$ cat config.mk
export PLATFORM = asap7
export DESIGN_NAME = tiger_irq_ctrl
export DESIGN_NICKNAME = d
export VERILOG_FILES = /design/src/rtl/tiger_irq_ctrl.sv
export SDC_FILE = /design/constraint.sdc
export NUM_CORES = 1
export LEC_CHECK = 0
export ABC_AREA = 1
export BUFFER_PORTS_ARGS = -buffer_cell BUFx4_ASAP7_75t_R
export CORE_MARGIN = 2.5
export CORE_UTILIZATION = 62
export CORNER = TC
export CTS_CLUSTER_SIZE = 10
export DETAILED_ROUTE_END_ITERATION = 10
export PLACE_DENSITY_LB_ADDON = 0.2
export SLEW_MARGIN = 0
export SYNTH_ARGS = -nofsm -noshare
export SYNTH_HDL_FRONTEND = slang
export SYNTH_SLANG_ARGS = --single-unit
$ cat constraint.sdc
# times in ps, capacitances in fF
create_clock -name clk -period 750 [get_ports clk]
set_clock_uncertainty 20 [all_clocks]
set_input_delay 150 -clock clk [delete_from_list [all_inputs] [get_ports clk]]
set_output_delay 150 -clock clk [all_outputs]
set_load 5 [all_outputs]
$ cat src/rtl/tiger_irq_ctrl.sv
// tiger_irq_ctrl: shares the Tiger CPU interrupt line among N_SRC edge-triggered sources.
// Sources latch as pending; a round-robin scheduler grants one at a time until EOI is written.
module tiger_irq_ctrl #(
  parameter int N_SRC = 8,
  parameter int ID_W  = 3
) (
  input  logic              clk,
  input  logic              reset_n,
  input  logic [N_SRC-1:0]  irq_src,
  input  logic [2:0]        avs_address,
  input  logic              avs_read,
  input  logic              avs_write,
  input  logic [31:0]       avs_writedata,
  output logic [31:0]       avs_readdata,
  output logic              cpu_irq,
  output logic [ID_W-1:0]   irq_id
);

  localparam logic [0:0] IDLE   = 1'b0;
  localparam logic [0:0] ASSERT = 1'b1;

  localparam logic [2:0] A_PENDING = 3'd0;
  localparam logic [2:0] A_MASK    = 3'd1;
  localparam logic [2:0] A_ACTIVE  = 3'd2;
  localparam logic [2:0] A_EOI     = 3'd3;
  localparam logic [2:0] A_SOFT    = 3'd4;

  logic [N_SRC-1:0] sync1_r;
  logic [N_SRC-1:0] sync2_r;
  logic [N_SRC-1:0] dly_r;
  logic [N_SRC-1:0] pending_r;
  logic [N_SRC-1:0] mask_r;
  logic [1:0]       warm_r;
  logic [0:0]       state_r;
  logic [ID_W-1:0]  rr_ptr_r;

  logic [N_SRC-1:0] wdata_s;
  logic [N_SRC-1:0] rise_s;
  logic [N_SRC-1:0] set_s;
  logic [N_SRC-1:0] w1c_s;
  logic [N_SRC-1:0] claim_s;
  logic [N_SRC-1:0] cand_s;
  logic [ID_W:0]    pick_s;
  logic             grant_s;
  logic             eoi_s;
  logic [ID_W-1:0]  next_ptr_s;
  logic [31:0]      rd_s;
  logic             unused_wdata_s;

  // Returns {found, id} of the first candidate at or above ptr, wrapping mod N_SRC.
  function automatic logic [ID_W:0] rr_pick(input logic [N_SRC-1:0] cand,
                                            input logic [ID_W-1:0]  ptr);
    logic [ID_W:0] res;
    int            idx;
    res = '0;
    for (int k = N_SRC - 1; k >= 0; k--) begin
      idx = int'(ptr) + k;
      if (idx >= N_SRC) begin
        idx = idx - N_SRC;
      end
      if (cand[idx]) begin
        res = {1'b1, ID_W'(idx)};
      end
    end
    return res;
  endfunction

  assign unused_wdata_s = ^avs_writedata;

  // Pending next-state terms and scheduler decisions.
  always_comb begin
    wdata_s = avs_writedata[N_SRC-1:0];
    // Edges are ignored until the synchroniser chain holds post-reset samples,
    // so a level held high across reset does not fire.
    if (warm_r == 2'd3) begin
      rise_s = sync2_r & ~dly_r;
    end else begin
      rise_s = '0;
    end
    if (avs_write && (avs_address == A_SOFT)) begin
      set_s = rise_s | wdata_s;
    end else begin
      set_s = rise_s;
    end
    if (avs_write && (avs_address == A_PENDING)) begin
      w1c_s = wdata_s;
    end else begin
      w1c_s = '0;
    end
    cand_s  = pending_r & mask_r;
    pick_s  = rr_pick(cand_s, rr_ptr_r);
    grant_s = (state_r == IDLE) && pick_s[ID_W];
    if (grant_s) begin
      claim_s = {{(N_SRC-1){1'b0}}, 1'b1} << pick_s[ID_W-1:0];
    end else begin
      claim_s = '0;
    end
    eoi_s = (state_r == ASSERT) && avs_write && (avs_address == A_EOI);
    if (irq_id == ID_W'(N_SRC - 1)) begin
      next_ptr_s = '0;
    end else begin
      next_ptr_s = irq_id + ID_W'(1);
    end
  end

  // Register read mux; unmapped words read zero.
  always_comb begin
    rd_s = 32'd0;
    case (avs_address)
      A_PENDING: rd_s[N_SRC-1:0] = pending_r;
      A_MASK:    rd_s[N_SRC-1:0] = mask_r;
      A_ACTIVE: begin
        rd_s[31]       = cpu_irq;
        rd_s[ID_W-1:0] = irq_id;
      end
      default:   rd_s = 32'd0;
    endcase
  end

  // Two-flop synchroniser, edge-detect delay flop and post-reset warm-up count.
  always_ff @(posedge clk or negedge reset_n) begin
    if (!reset_n) begin
      sync1_r <= '0;
      sync2_r <= '0;
      dly_r   <= '0;
      warm_r  <= 2'd0;
    end else begin
      sync1_r <= irq_src;
      sync2_r <= sync1_r;
      dly_r   <= sync2_r;
      if (warm_r != 2'd3) begin
        warm_r <= warm_r + 2'd1;
      end
    end
  end

  // Set beats both W1C and the grant claim on the same edge.
  always_ff @(posedge clk or negedge reset_n) begin
    if (!reset_n) begin
      pending_r <= '0;
    end else begin
      pending_r <= (pending_r & ~w1c_s & ~claim_s) | set_s;
    end
  end

  always_ff @(posedge clk or negedge reset_n) begin
    if (!reset_n) begin
      mask_r <= '0;
    end else if (avs_write && (avs_address == A_MASK)) begin
      mask_r <= wdata_s;
    end
  end

  // Scheduler: grant from IDLE, hold in ASSERT until EOI.
  always_ff @(posedge clk or negedge reset_n) begin
    if (!reset_n) begin
      state_r  <= IDLE;
      cpu_irq  <= 1'b0;
      irq_id   <= '0;
      rr_ptr_r <= '0;
    end else begin
      case (state_r)
        IDLE: begin
          if (grant_s) begin
            state_r <= ASSERT;
            cpu_irq <= 1'b1;
            irq_id  <= pick_s[ID_W-1:0];
          end
        end
        ASSERT: begin
          if (eoi_s) begin
            state_r  <= IDLE;
            cpu_irq  <= 1'b0;
            rr_ptr_r <= next_ptr_s;
          end
        end
        default: begin
          state_r <= IDLE;
          cpu_irq <= 1'b0;
        end
      endcase
    end
  end

  always_ff @(posedge clk or negedge reset_n) begin
    if (!reset_n) begin
      avs_readdata <= 32'd0;
    end else if (avs_read) begin
      avs_readdata <= rd_s;
    end
  end

endmodule
; ---- Yosys cells after proc, flatten, opt, wreduce, memory -nomap -nowiden
; Index checks and enable logic that the tools add are counted.
[totals]
ff_bits = 59
latch_bits = 0
mem_bits_rw = 0
rom_bits = 0
input_bits = 47
output_inout_bits = 36
word_cells = 128
memories = 0
[op_classes]
add_sub_neg = 17
mul = 0
div_mod_pow = 0
n_lt_le_gt_ge = 16
n_eq_ne = 9
shift = 1
mux = 54
bitwise = 10
n_reduce_logical = 10
[ops]
columns = operator, count
row1 = "less-than comparator 32 x 5 -> 1 bit, second input constant", 8
row2 = 2-to-1 mux 32 bit, 8
row3 = "subtractor 4 x 4 -> 5 bit, second input constant", 7
row4 = bitwise AND 8 bit, 4
row5 = 2-to-1 mux 4 bit, 8
row6 = 2-to-1 mux 8 bit, 4
row7 = ">= comparator 4 bit, second input constant", 7
row8 = binary-select mux 1 bit (select 3 bit), 8
row9 = inverter 8 bit, 3
row10 = 2-to-1 mux 1 bit, 21
row11 = "adder 3 x 3 -> 4 bit, second input constant", 4
row12 = bitwise OR 8 bit, 2
row13 = case mux 5 bit (2 select lines), 1
row14 = case mux 3 bit (3 select lines), 1
row15 = "adder 3 x 2 -> 4 bit, second input constant", 2
row16 = "<< shifter 1 x 3 -> 8 bit, first input constant", 1
row17 = "equality test 3 x 2 -> 1 bit, second input constant", 2
row18 = "equality test 3 bit, second input constant", 2
row19 = logical AND 1 bit, 6
row20 = AND reduction 2 bit, 3
row21 = "subtractor 3 x 4 -> 5 bit, second input constant", 1
row22 = "adder 3 x 1 -> 4 bit, second input constant", 1
row23 = ">= comparator 3 x 4 -> 1 bit, second input constant", 1
row24 = "!= test 2 bit, second input constant", 2
row25 = 9 further kinds, 10

; ---- Longest topological paths before layout
; Gate-level depths: netlist (run 1).
[logic_depth]
ltp_word = 19
mapped_depth = 15
ltp_nobuf = 14

; ---- Worst setup path before layout (run 1)
; OpenSTA, ideal clock, no wires.
[synth_path]
path_kind = reg2reg
startpoint = reg rr_ptr_r[2]
endpoint = reg pending_r[0]
setup_time_ps = 8.5
arrival_time_ps = 378.6
required_time_ps = 721.5
slack_ps = 342.9
stages_incl_launch_ff = 13
path_buffers = 0
synth_period_minus_slack_ps = 407.1
path_cell_list = DFFASRHQNx1 -> INVx2 -> XOR2x2 -> INVx1 -> OAI21x1 -> NAND2x2 -> INVx2 -> NAND2x2 -> NOR3x1 -> AOI21x1 -> OAI21x1 -> NOR3x1 -> OAI21x1
[synth_via]
elab_chain_len = 19
elab_cells_between_ends = 69
cone_classes = 15 x add/sub / 8 x order compare / 1 x shift / 41 x mux / 3 x bitwise / 1 x reduce/logical
[synth_lines]
columns = element, line_no
row1 = from (decl), 35  ; logic [ID_W-1:0] rr_ptr_r;
row2 = from (signal assigned), 174  ; rr_ptr_r <= next_ptr_s;
row3 = adder 3 x 3 -> 4 bit, 57  ; idx = int'(ptr) + k;
row4 = subtractor 4 x 4 -> 5 bit / >= comparator 4 bit (equally long branches), "59, 58"
row5 = 2-to-1 mux 32 bit, 58  ; if (idx >= N_SRC) begin
row6 = binary-select mux 1 bit (select 3 bit), 61  ; if (cand[idx]) begin
row7 = 2-to-1 mux 1 bit (implied by the code) (2 in a row), 61
row8 = 2-to-1 mux 4 bit (7 in a row), 61
row9 = 2-to-1 mux 4 bit (*), 61
row10 = << shifter 1 x 3 -> 8 bit / logical AND 1 bit (equally long branches), "94, 92"
row11 = 2-to-1 mux 8 bit (*), 93  ; if (grant_s) begin
row12 = inverter 8 bit (*), 142  ; pending_r <= (pending_r & ~w1c_s & ~claim_s) | set_s;
row13 = bitwise AND 8 bit (*), 142
row14 = bitwise OR 8 bit (*), 142
row15 = to (signal assigned), 142
row16 = to (decl), 31  ; logic [N_SRC-1:0] pending_r;
; Mark *: on every way between the ends. The rest lies on a longest branch, timed or not. The select of a mux whose other input is x is not followed.
; A chain may end at the register's enable or synchronous reset.

; ---- Worst setup path after layout (run 1)
[layout_path]
startpoint = reg rr_ptr_r[1]
endpoint = reg pending_r[3]
; Same word-level chain as after synthesis.

==> impl_metrics.json, run 1 <==
{
  "outcome": "finished, final reports clean",
  "num_vias": 4056,
  "ys_seq_area_share_pct": 37.6,
  "cts_tree": "done",
  "wl_m3_um": 601,
  "timing.final.crit_share_pct": 72.7,
  "htree_levels": 3,
  "grt_first_pass_wirelength_mm": 1.93,
  "grt_max_degree": 60,
  "clock.fmax_ghz": 1.83,
  "die_x_um": 14.8,
  "final_antenna_net_count": 0,
  "vdd_ir_drop_max_mv": 4.29,
  "cp.required_ps": 774,
  "start_util_pct": 64.7,
  "grt.overflow.total": 0,
  "hold_viol": 0,
  "synth_seq_cells": 59,
  "synth_top_area_share_pct": 37.6,
  "maxCapViolations": 0,
  "path_clk_slew_ps": 34,
  "final_cells": 613,
  "setup_violations": 0,
  "dp.cells": 597,
  "finalSetupTns_ps": 0,
  "wire_per_inst_um": 1.98,
  "synth_area_um2": 59.4,
  "clk_path_buf_depth": 2,
  "fin_util_pct": 72.8,
  "yosysWarnings": 1,
  "worst-r2r-setup-slack_ps": 205,
  "drt_iter0_markers": 92,
  "layout_common_cells": "INVx1, DFFASRHQNx1, TIEHIx1, OAI21x1, AOI21x1",
  "io_buffers": 35,
  "hp-class": "reg -> reg",
  "core_area_um2": 91.9,
  "root_buffer": "BUFx2",
  "maxSlewViolCount": 0,
  "setup.worst_path.start": "rr_ptr_r[1]$_DFFE_PN0P_",
  "drt_pass1_iterations": 4,
  "clkLatencyLatePin_ps": 63,
  "wl_m2_um": 420,
  "io_pins": 83,
  "final_nets": 585,
  "grt_pass1_vias": 3823,
  "vias_per_cell": 6.62,
  "slew_headroom_pct": 43.6,
  "start_kind": "flip-flop",
  "crit_end": "pending_r[3]$_DFF_PN0_",
  "fillCellCount": 481,
  "wl_mm": 1.22,
  "synth_area_per_cell_um2": 0.133,
  "seq_area_um2": 22.4,
  "highest_layer": "M5",
  "cellLeakagePower_nw": 41.4,
  "cts_buffers": 9,
  "worstMarginPinSlew_ps": 181,
  "powerDensity_nw_per_um2": 11100,
  "grt_setup_unrepaired": "no",
  "clock_sinks": 59,
  "crit_path_end_kind": "flip-flop",
  "yosys.cell_types.count": 33,
  "synth.area.top_cells": "DFFASRHQNx1, OAI21x1, AOI21x1",
  "post_cts_resized": 0,
  "die_h_um": 14.8,
  "grt_usage_pct": 6.89,
  "reg2reg_to": "pending_r[3]$_DFF_PN0_",
  "multiInputGateArea_um2": 30.5,
  "crit_type": "reg -> reg",
  "synth_top_cell_by_area": "DFFASRHQNx1",
  "area_growth_pct": 12.5,
  "place_ws_ps": 216,
  "drive_gt1_share_pct": 16.0,
  "fin_ws_ps": 205,
  "worstReg2RegStart": "rr_ptr_r[1]$_DFFE_PN0P_",
  "cts_setup_buffers": 0,
  "wl_m4_um": 146,
  "diodes": 0,
  "period_needed_ps": 545,
  "cts_hold_buf": 0,
  "cp_max_fo": 16,
  "dieArea_um2": 219,
  "gp_congestion": 0.574,
  "num_rows": 35,
  "final_common_cell": "INVx1",
  "r2r_cells": 10,
  "drc": 0,
  "worstPathArrival_ps": 569,
  "dp_hpwl_um": 997,
  "netlist_instances": 447
}
worst min path at each step:
stage,from,to,cells past startpoint
final,sync1_r[3]$_DFF_PN0_,sync2_r[3]$_DFF_PN0_,1
after global routing,sync1_r[3]$_DFF_PN0_,sync2_r[3]$_DFF_PN0_,1
after CTS,sync1_r[3]$_DFF_PN0_,sync2_r[3]$_DFF_PN0_,1
after detailed placement,sync1_r[4]$_DFF_PN0_,sync2_r[4]$_DFF_PN0_,1
after global placement,sync1_r[5]$_DFF_PN0_,sync2_r[5]$_DFF_PN0_,1
after floorplan,sync1_r[0]$_DFF_PN0_,sync2_r[0]$_DFF_PN0_,1
metrics by stage:
step                area (um2)  hold slack, ps  power (mW)
floorplan                 62.9            26.6       0.632
global route              66.9            22.5       0.770
detailed placement        65.4            27.3       0.677
CTS                       66.9            23.6       0.739
finish                    66.9            21.9       0.740
global placement          65.4            26.6       0.670
area by class of cell:
class / count / share of cell area [%]
sequential: 59 / 33.4
tie: 82 / 5.36
clock inverter: 4 / 0.589
multi-input combinational: 279 / 45.7
inverter: 71 / 4.75
tap: 70 / 3.05
clock buffer: 12 / 1.66
timing repair buffer: 36 / 5.47
cells in the mapped netlist, drive strengths merged:
library cell / n
AND2: 8
AND3: 17
AND4: 2
AO21: 32
AO32: 3
AOI21: 46
AOI22: 1
BUF: 36
DFFASRHQN: 59
INV: 71
NAND2: 39
NAND3: 13
NOR2: 32
NOR3: 9
OA21: 7
OA22: 3
OAI21: 53
OAI22: 4
OR2: 1
OR3: 2
TIEHI: 1
TIELO: 1
XNOR2: 1
XOR2: 6
cells by family after synthesis:
kind of cell              Yosys count  share of synthesized area, %
AOI/OAI and AO/OA                 149                          27.9
and+or+nand+nor                   123                          21.6
buffers and inverters             107                          10.9
DFF                                59                          37.6
xor gates and xnor gates            7                          1.91
other                               2                         0.147
report_power, final:
part           internal [mW]  switching, mW
logic                  0.179          0.365
registers              0.103         0.0296
clock network         0.0263         0.0363
sequential cells by signal, summed over array words and instances, names as in the netlist:
| name | count |
|---|---|
| avs_readdata | 9 |
| cpu_irq | 1 |
| dly_r | 8 |
| irq_id | 3 |
| mask_r | 8 |
| pending_r | 8 |
| rr_ptr_r | 3 |
| state_r | 1 |
| sync1_r | 8 |
| sync2_r | 8 |
| warm_r | 2 |
worst max-delay path, cell delays in order, from the launching register on:
cell and delay [ps]:
DFFASRHQNx1 138, INVx1 90, NAND3x1 54, AOI21x1 21, AOI21x1 30, NAND2x1 25, NOR3x1 19, AOI21x1 37
OAI21x1 38, NOR3x1 32, OAI21x1 16
metal layers:
layer	vias up	track usage, %
M3	247	14.0
M5	0	1.71
M4	40	2.84
M7	-	0
M2	2229	14.9
M6	0	0
M1	1540	-
Power figures use the tool's default switching activity.
==> inputs of run 2 (changes only) <==
--- a/config.mk
+++ b/config.mk
@@ -8,7 +8,7 @@
 export ABC_AREA = 1
 export BUFFER_PORTS_ARGS = -buffer_cell BUFx4_ASAP7_75t_R
 export CORE_MARGIN = 2.5
-export CORE_UTILIZATION = 62
+export CORE_UTILIZATION = 57
 export CORNER = TC
 export CTS_CLUSTER_SIZE = 10
 export DETAILED_ROUTE_END_ITERATION = 10
==> constraint.sdc (replaced) <==
# times in ps, capacitances in fF
create_clock -name clk -period 570 [get_ports clk]
set_clock_uncertainty 20 [all_clocks]
set_input_delay 114 -clock clk [delete_from_list [all_inputs] [get_ports clk]]
set_output_delay 114 -clock clk [all_outputs]
set_load 5 [all_outputs]
==> run 2 against run 1 <==
- sequential power up 25%
- global-route usage fell by 0.60 points
- maximum frequency grew 7.1%
- routed wire length down 3.0%
- final area hardly changed
- non-clock buffer count increased by 1
- count of clock-buffer cells in the layout stayed put
- critical path type unchanged
- highest routed layer unchanged
==> impl_metrics.json, run 2 (synthesized netlist as in run 1, its figures left out) <==
{
  "outcome": "finished, final reports clean",
  "die_h_um": 15.2,
  "grt.overflow.total": 0,
  "worst-r2r-setup-slack_ps": 61,
  "htree_levels": 3,
  "wl_m3_um": 605,
  "cts_hold_buf": 0,
  "wl_mm": 1.18,
  "maxSlewViolCount": 0,
  "path_cells": "BUFx6f > XOR2x2 > AOI21x1 > OAI21x1 > NAND2x2 > INVx2 > NAND2x2 > NOR3x1 > AOI21x1 > OAI21x1 > NOR3x1 > OAI21x1",
  "wire_per_inst_um": 1.91,
  "grt_usage_pct": 6.29,
  "cp_max_fo": 20,
  "drt_iter0_markers": 93,
  "cts_setup_buffers": 0,
  "hp-class": "reg -> reg",
  "clock_sinks": 59,
  "largest-register": "avs_readdata",
  "period_needed_ps": 509,
  "grt_first_pass_wirelength_mm": 1.88,
  "crit_type": "reg -> reg",
  "crit_path_end_kind": "flip-flop",
  "clkLatencyLatePin_ps": 63,
  "drc": 0,
  "vias_per_cell": 6.49,
  "slew_headroom_pct": 49.2,
  "dieArea_um2": 231,
  "cp.required_ps": 604,
  "cellLeakagePower_nw": 41.1,
  "root_buffer": "BUFx2",
  "io_buffers": 35,
  "grt_setup_unrepaired": "no",
  "cts_tree": "done",
  "drt_pass1_iterations": 4,
  "power.total_uw": 955,
  "powerDensity_nw_per_um2": 14300,
  "final_antenna_net_count": 0,
  "cts_buffers": 9,
  "clock.fmax_ghz": 1.96,
  "final_nets": 586,
  "gp_congestion": 0.574,
  "start_util_pct": 58.6,
  "dp_hpwl_um": 986,
  "final_common_cell": "INVx1",
  "highest_layer": "M5",
  "area_growth_pct": 12.4,
  "core_area_um2": 101,
  "grt_pass1_vias": 3647,
  "timing.final.crit_share_pct": 89.3,
  "drive_gt1_share_pct": 16.2,
  "finalSetupTns_ps": 0,
  "num_vias": 4012,
  "crit_path_max_incr_delay_ps": 89,
  "critPathSlowestCell": "DFFASRHQNx1",
  "worstMarginPinSlew_ps": 163,
  "clk_path_buf_depth": 2,
  "die_x_um": 15.2,
  "maxCapViolations": 0,
  "wl_m4_um": 130,
  "worstPathArrival_ps": 543,
  "io_pins": 83,
  "fin_util_pct": 65.9,
  "wl_m2_um": 389,
  "hold_viol": 0,
  "setup_violations": 0,
  "layout_common_cells": "INVx1, DFFASRHQNx1, TIEHIx1, OAI21x1, AOI21x1",
  "vdd_ir_drop_max_mv": 7.66,
  "num_rows": 37,
  "grt_max_degree": 60,
  "critPathMostFrequentCell": "OAI21x1",
  "path_clk_slew_ps": 32,
  "start_kind": "flip-flop",
  "post_cts_resized": 0,
  "diodes": 0,
  "largest_reg_flops": 9
}
## run 2: cell types whose count changed in the layout (fill, tap and decap cells not counted), sizes merged
cell / before / now
BUF: 48 / 49
## run 2: layout make-up
class	instances	area, um2
Clock inverter	4	0.321
Fill cell	561	34.6
Tie cell	82	3.59
Multi-Input combinational cell	279	30.5
Clock buffer	12	0.875
Timing Repair Buffer	37	3.81
Sequential cell	59	22.4
Inverter	71	3.18
Tap cell	74	2.16
## run 2: path summary, 6_finish.rpt
| check | start | end | cells past startpoint |
|---|---|---|---|
| worst min-delay path | sync1_r[1]$_DFF_PN0_ | sync2_r[1]$_DFF_PN0_ | 1 |
| min in group asynchronous | reset_n | mask_r[5]$_DFFE_PN0P_ | 1 |
| max in group asynchronous | reset_n | avs_readdata[6]$_DFFE_PN0P_ | 1 |
| worst max register to register | rr_ptr_r[0]$_DFFE_PN0P_ | pending_r[3]$_DFF_PN0_ | 12 |
| worst max-delay path | rr_ptr_r[0]$_DFFE_PN0P_ | pending_r[3]$_DFF_PN0_ | 12 |
| worst min register to register | sync1_r[1]$_DFF_PN0_ | sync2_r[1]$_DFF_PN0_ | 1 |
## run 2: routing by layer
metal | up-vias | track usage (%)
M3 | 225 | 12.8
M6 | 0 | 0
M5 | 0 | 2.05
M4 | 47 | 2.66
M7 | - | 0
M1 | 1542 | -
M2 | 2198 | 13.1
## run 2: worst max-delay path, delay by kind of cell (launching register included)
family / cells / cell delay [ps]
DFF: 1 / 89
buffers and inverters: 2 / 60
and+or+nand+nor: 4 / 84
xor gates and xnor gates: 1 / 62
AOI/OAI and AO/OA: 5 / 171
## run 2: power by group
part / internal, mW / switching (mW) / total (mW) / leakage, nW
clock: 0.0239 / 0.0450 / 0.0689 / 1.18
combinational: 0.237 / 0.484 / 0.721 / 29.2
sequential: 0.136 / 0.0299 / 0.166 / 10.7
total: 0.397 / 0.558 / 0.955 / 41.1
## run 2: through the flow
step | hold WS [ps] | std cells | cell area [um2] | setup slack, ps
6_report | 21.1 | 618 | 66.8 | 61.1
3_3_place_gp | 26.9 | 602 | 65.6 | 75.5
4_1_cts | 23.1 | 618 | 66.8 | 69.0
5_1_grt | 26.1 | 618 | 66.8 | 44.1
2_1_floorplan | 26.6 | 527 | 62.9 | 163
3_5_place_dp | 27.5 | 602 | 65.6 | 71.3
==> inputs of run 3 (changes only) <==
--- a/config.mk
+++ b/config.mk
@@ -7,6 +7,7 @@
 export LEC_CHECK = 0
 export ABC_AREA = 1
 export BUFFER_PORTS_ARGS = -buffer_cell BUFx4_ASAP7_75t_R
+export CORE_ASPECT_RATIO = 0.7
 export CORE_MARGIN = 2.5
 export CORE_UTILIZATION = 57
 export CORNER = TC
==> run 3 against run 2 <==
- flip-flop and latch count is the same
- worst hold slack gained 3.2 ps
- largest cell class unchanged
- routed wire length grew 2.2%
- non-clock buffer count grew 1
==> impl_metrics.json, run 3 (synthesized netlist as in run 1, its figures left out) <==
{
  "timing.final.crit_share_pct": 90.3,
  "start_util_pct": 60.4,
  "grt_use_m2_pct": 14.9,
  "core_area_um2": 98.4,
  "gp_congestion": 0.587,
  "worstMarginPinSlew_ps": 184,
  "m3_usage_pct": 11.1,
  "crit_path_end_kind": "flip-flop",
  "grt_use_m4_pct": 4.11,
  "cts_tree": "done",
  "slew_headroom_pct": 42.4,
  "holdPathStages": 1,
  "wl_mm": 1.21,
  "num_rows": 30,
  "fin_util_pct": 67.9,
  "holdWs_ps": 24.3,
  "cellLeakagePower_nw": 41.9,
  "powerDensity_nw_per_um2": 14700,
  "dp_hpwl_um": 993,
  "die_h_um": 13.5,
  "place_ws_ps": 53.9,
  "clock.fmax_ghz": 1.94,
  "period_needed_ps": 515,
  "drc": 0,
  "crit_type": "reg -> reg",
  "grt_first_pass_wirelength_mm": 1.93,
  "final_common_cell": "INVx1",
  "clk_path_buf_depth": 2,
  "grt_max_degree": 60,
  "outcome": "finished, final reports clean",
  "dieArea_um2": 233,
  "drive_gt1_share_pct": 16.3,
  "r2r_cells": 13,
  "finalSetupTns_ps": 0,
  "die_x_um": 17.2,
  "grt-busiest-layer": "M2",
  "final_antenna_net_count": 0,
  "largest-register": "avs_readdata",
  "final_nets": 587,
  "start_kind": "flip-flop",
  "hp-class": "reg -> reg",
  "vdd_ir_drop_max_mv": 4.47,
  "cp_max_fo": 13,
  "cp.required_ps": 595,
  "grt_pass1_vias": 3743,
  "largest_reg_flops": 9,
  "wire_per_inst_um": 1.99,
  "cts_setup_buffers": 0,
  "num_vias": 4107,
  "grt_usage_pct": 6.49,
  "setup_violations": 0,
  "worstPathArrival_ps": 539,
  "vias_per_cell": 6.79,
  "grt_setup_unrepaired": "no",
  "drt_iter0_markers": 82,
  "path_clk_slew_ps": 22,
  "clock_sinks": 59,
  "root_buffer": "BUFx4",
  "clkLatencyLatePin_ps": 63,
  "diodes": 0,
  "final_cells": 605,
  "dp.cells": 589,
  "drt_pass1_iterations": 4,
  "io_pins": 83,
  "fin_ws_ps": 55.3,
  "layout_common_cells": "INVx1, DFFASRHQNx1, TIEHIx1, OAI21x1, AOI21x1",
  "grt.overflow.total": 0,
  "hold_viol": 0,
  "maxSlewViolCount": 0,
  "htree_levels": 3,
  "area_growth_pct": 12.5,
  "post_cts_resized": 0,
  "cts_hold_buf": 0,
  "cts_buffers": 9,
  "maxCapViolations": 0,
  "io_buffers": 35
}
## run 3: changes by cell type in the layout (fill, tap and decap cells not counted)
cell	change
BUFx2	-12
BUFx3	+1
BUFx4	+9
INVx5	+2
INVx6	+1
## run 3: report_power, final
| group | switching (mW) | internal (mW) |
|---|---|---|
| logic | 0.486 | 0.239 |
| registers | 0.0348 | 0.136 |
| clock network | 0.0524 | 0.0348 |
## run 3: worst max-delay path: stages (launching register included)
cell and delay (ps):
DFFASRHQNx1 108, INVx3 55, OAI21x1 35, NAND2x1 26
NOR2x1 19, OAI21x1 32, NAND2x2 21, INVx2 20
NAND2x2 11, NOR3x1 13, AOI21x1 36, NAND3x2 42
NOR3x1 29, OAI21x1 16
## run 3: per-layer routing
| metal | vias up | wire (um) |
|---|---|---|
| M3 | 292 | 508 |
| M5 | 0 | 35 |
| M6 | 0 | 0 |
| M4 | 40 | 209 |
| M7 | - | 0 |
| M1 | 1545 | - |
| M2 | 2230 | 451 |
## run 3: worst paths after layout
check / slack (ps) / startpoint / endpoint
setup / recovery: 55 / rr_ptr_r[0]$_DFFE_PN0P_ / pending_r[4]$_DFF_PN0_
hold / removal: 24 / sync1_r[4]$_DFF_PN0_ / sync2_r[4]$_DFF_PN0_
setup reg to reg: 55 / rr_ptr_r[0]$_DFFE_PN0P_ / pending_r[4]$_DFF_PN0_
hold reg to reg: 24 / sync1_r[4]$_DFF_PN0_ / sync2_r[4]$_DFF_PN0_
max in group asynchronous: 428 / reset_n / rr_ptr_r[2]$_DFFE_PN0P_
min in group asynchronous: 41 / reset_n / dly_r[7]$_DFF_PN0_
## run 3: layout make-up
| type | count | area (um2) |
|---|---|---|
| Fill cell | 550 | 31.6 |
| Multi-Input combinational cell | 279 | 30.5 |
| Sequential cell | 59 | 22.4 |
| Timing Repair Buffer | 38 | 3.89 |
| Tie cell | 82 | 3.59 |
| Inverter | 71 | 3.18 |
| Tap cell | 60 | 1.75 |
| Clock buffer | 9 | 0.919 |
| Clock inverter | 7 | 0.642 |
## run 3: stage by stage
stage | cell area (um2) | power [mW]
3_3_place_gp | 65.3 | 0.889
3_5_place_dp | 65.3 | 0.897
5_1_grt | 66.9 | 1.02
2_1_floorplan | 62.9 | 0.832
4_1_cts | 66.9 | 0.984
6_report | 66.9 | 0.983
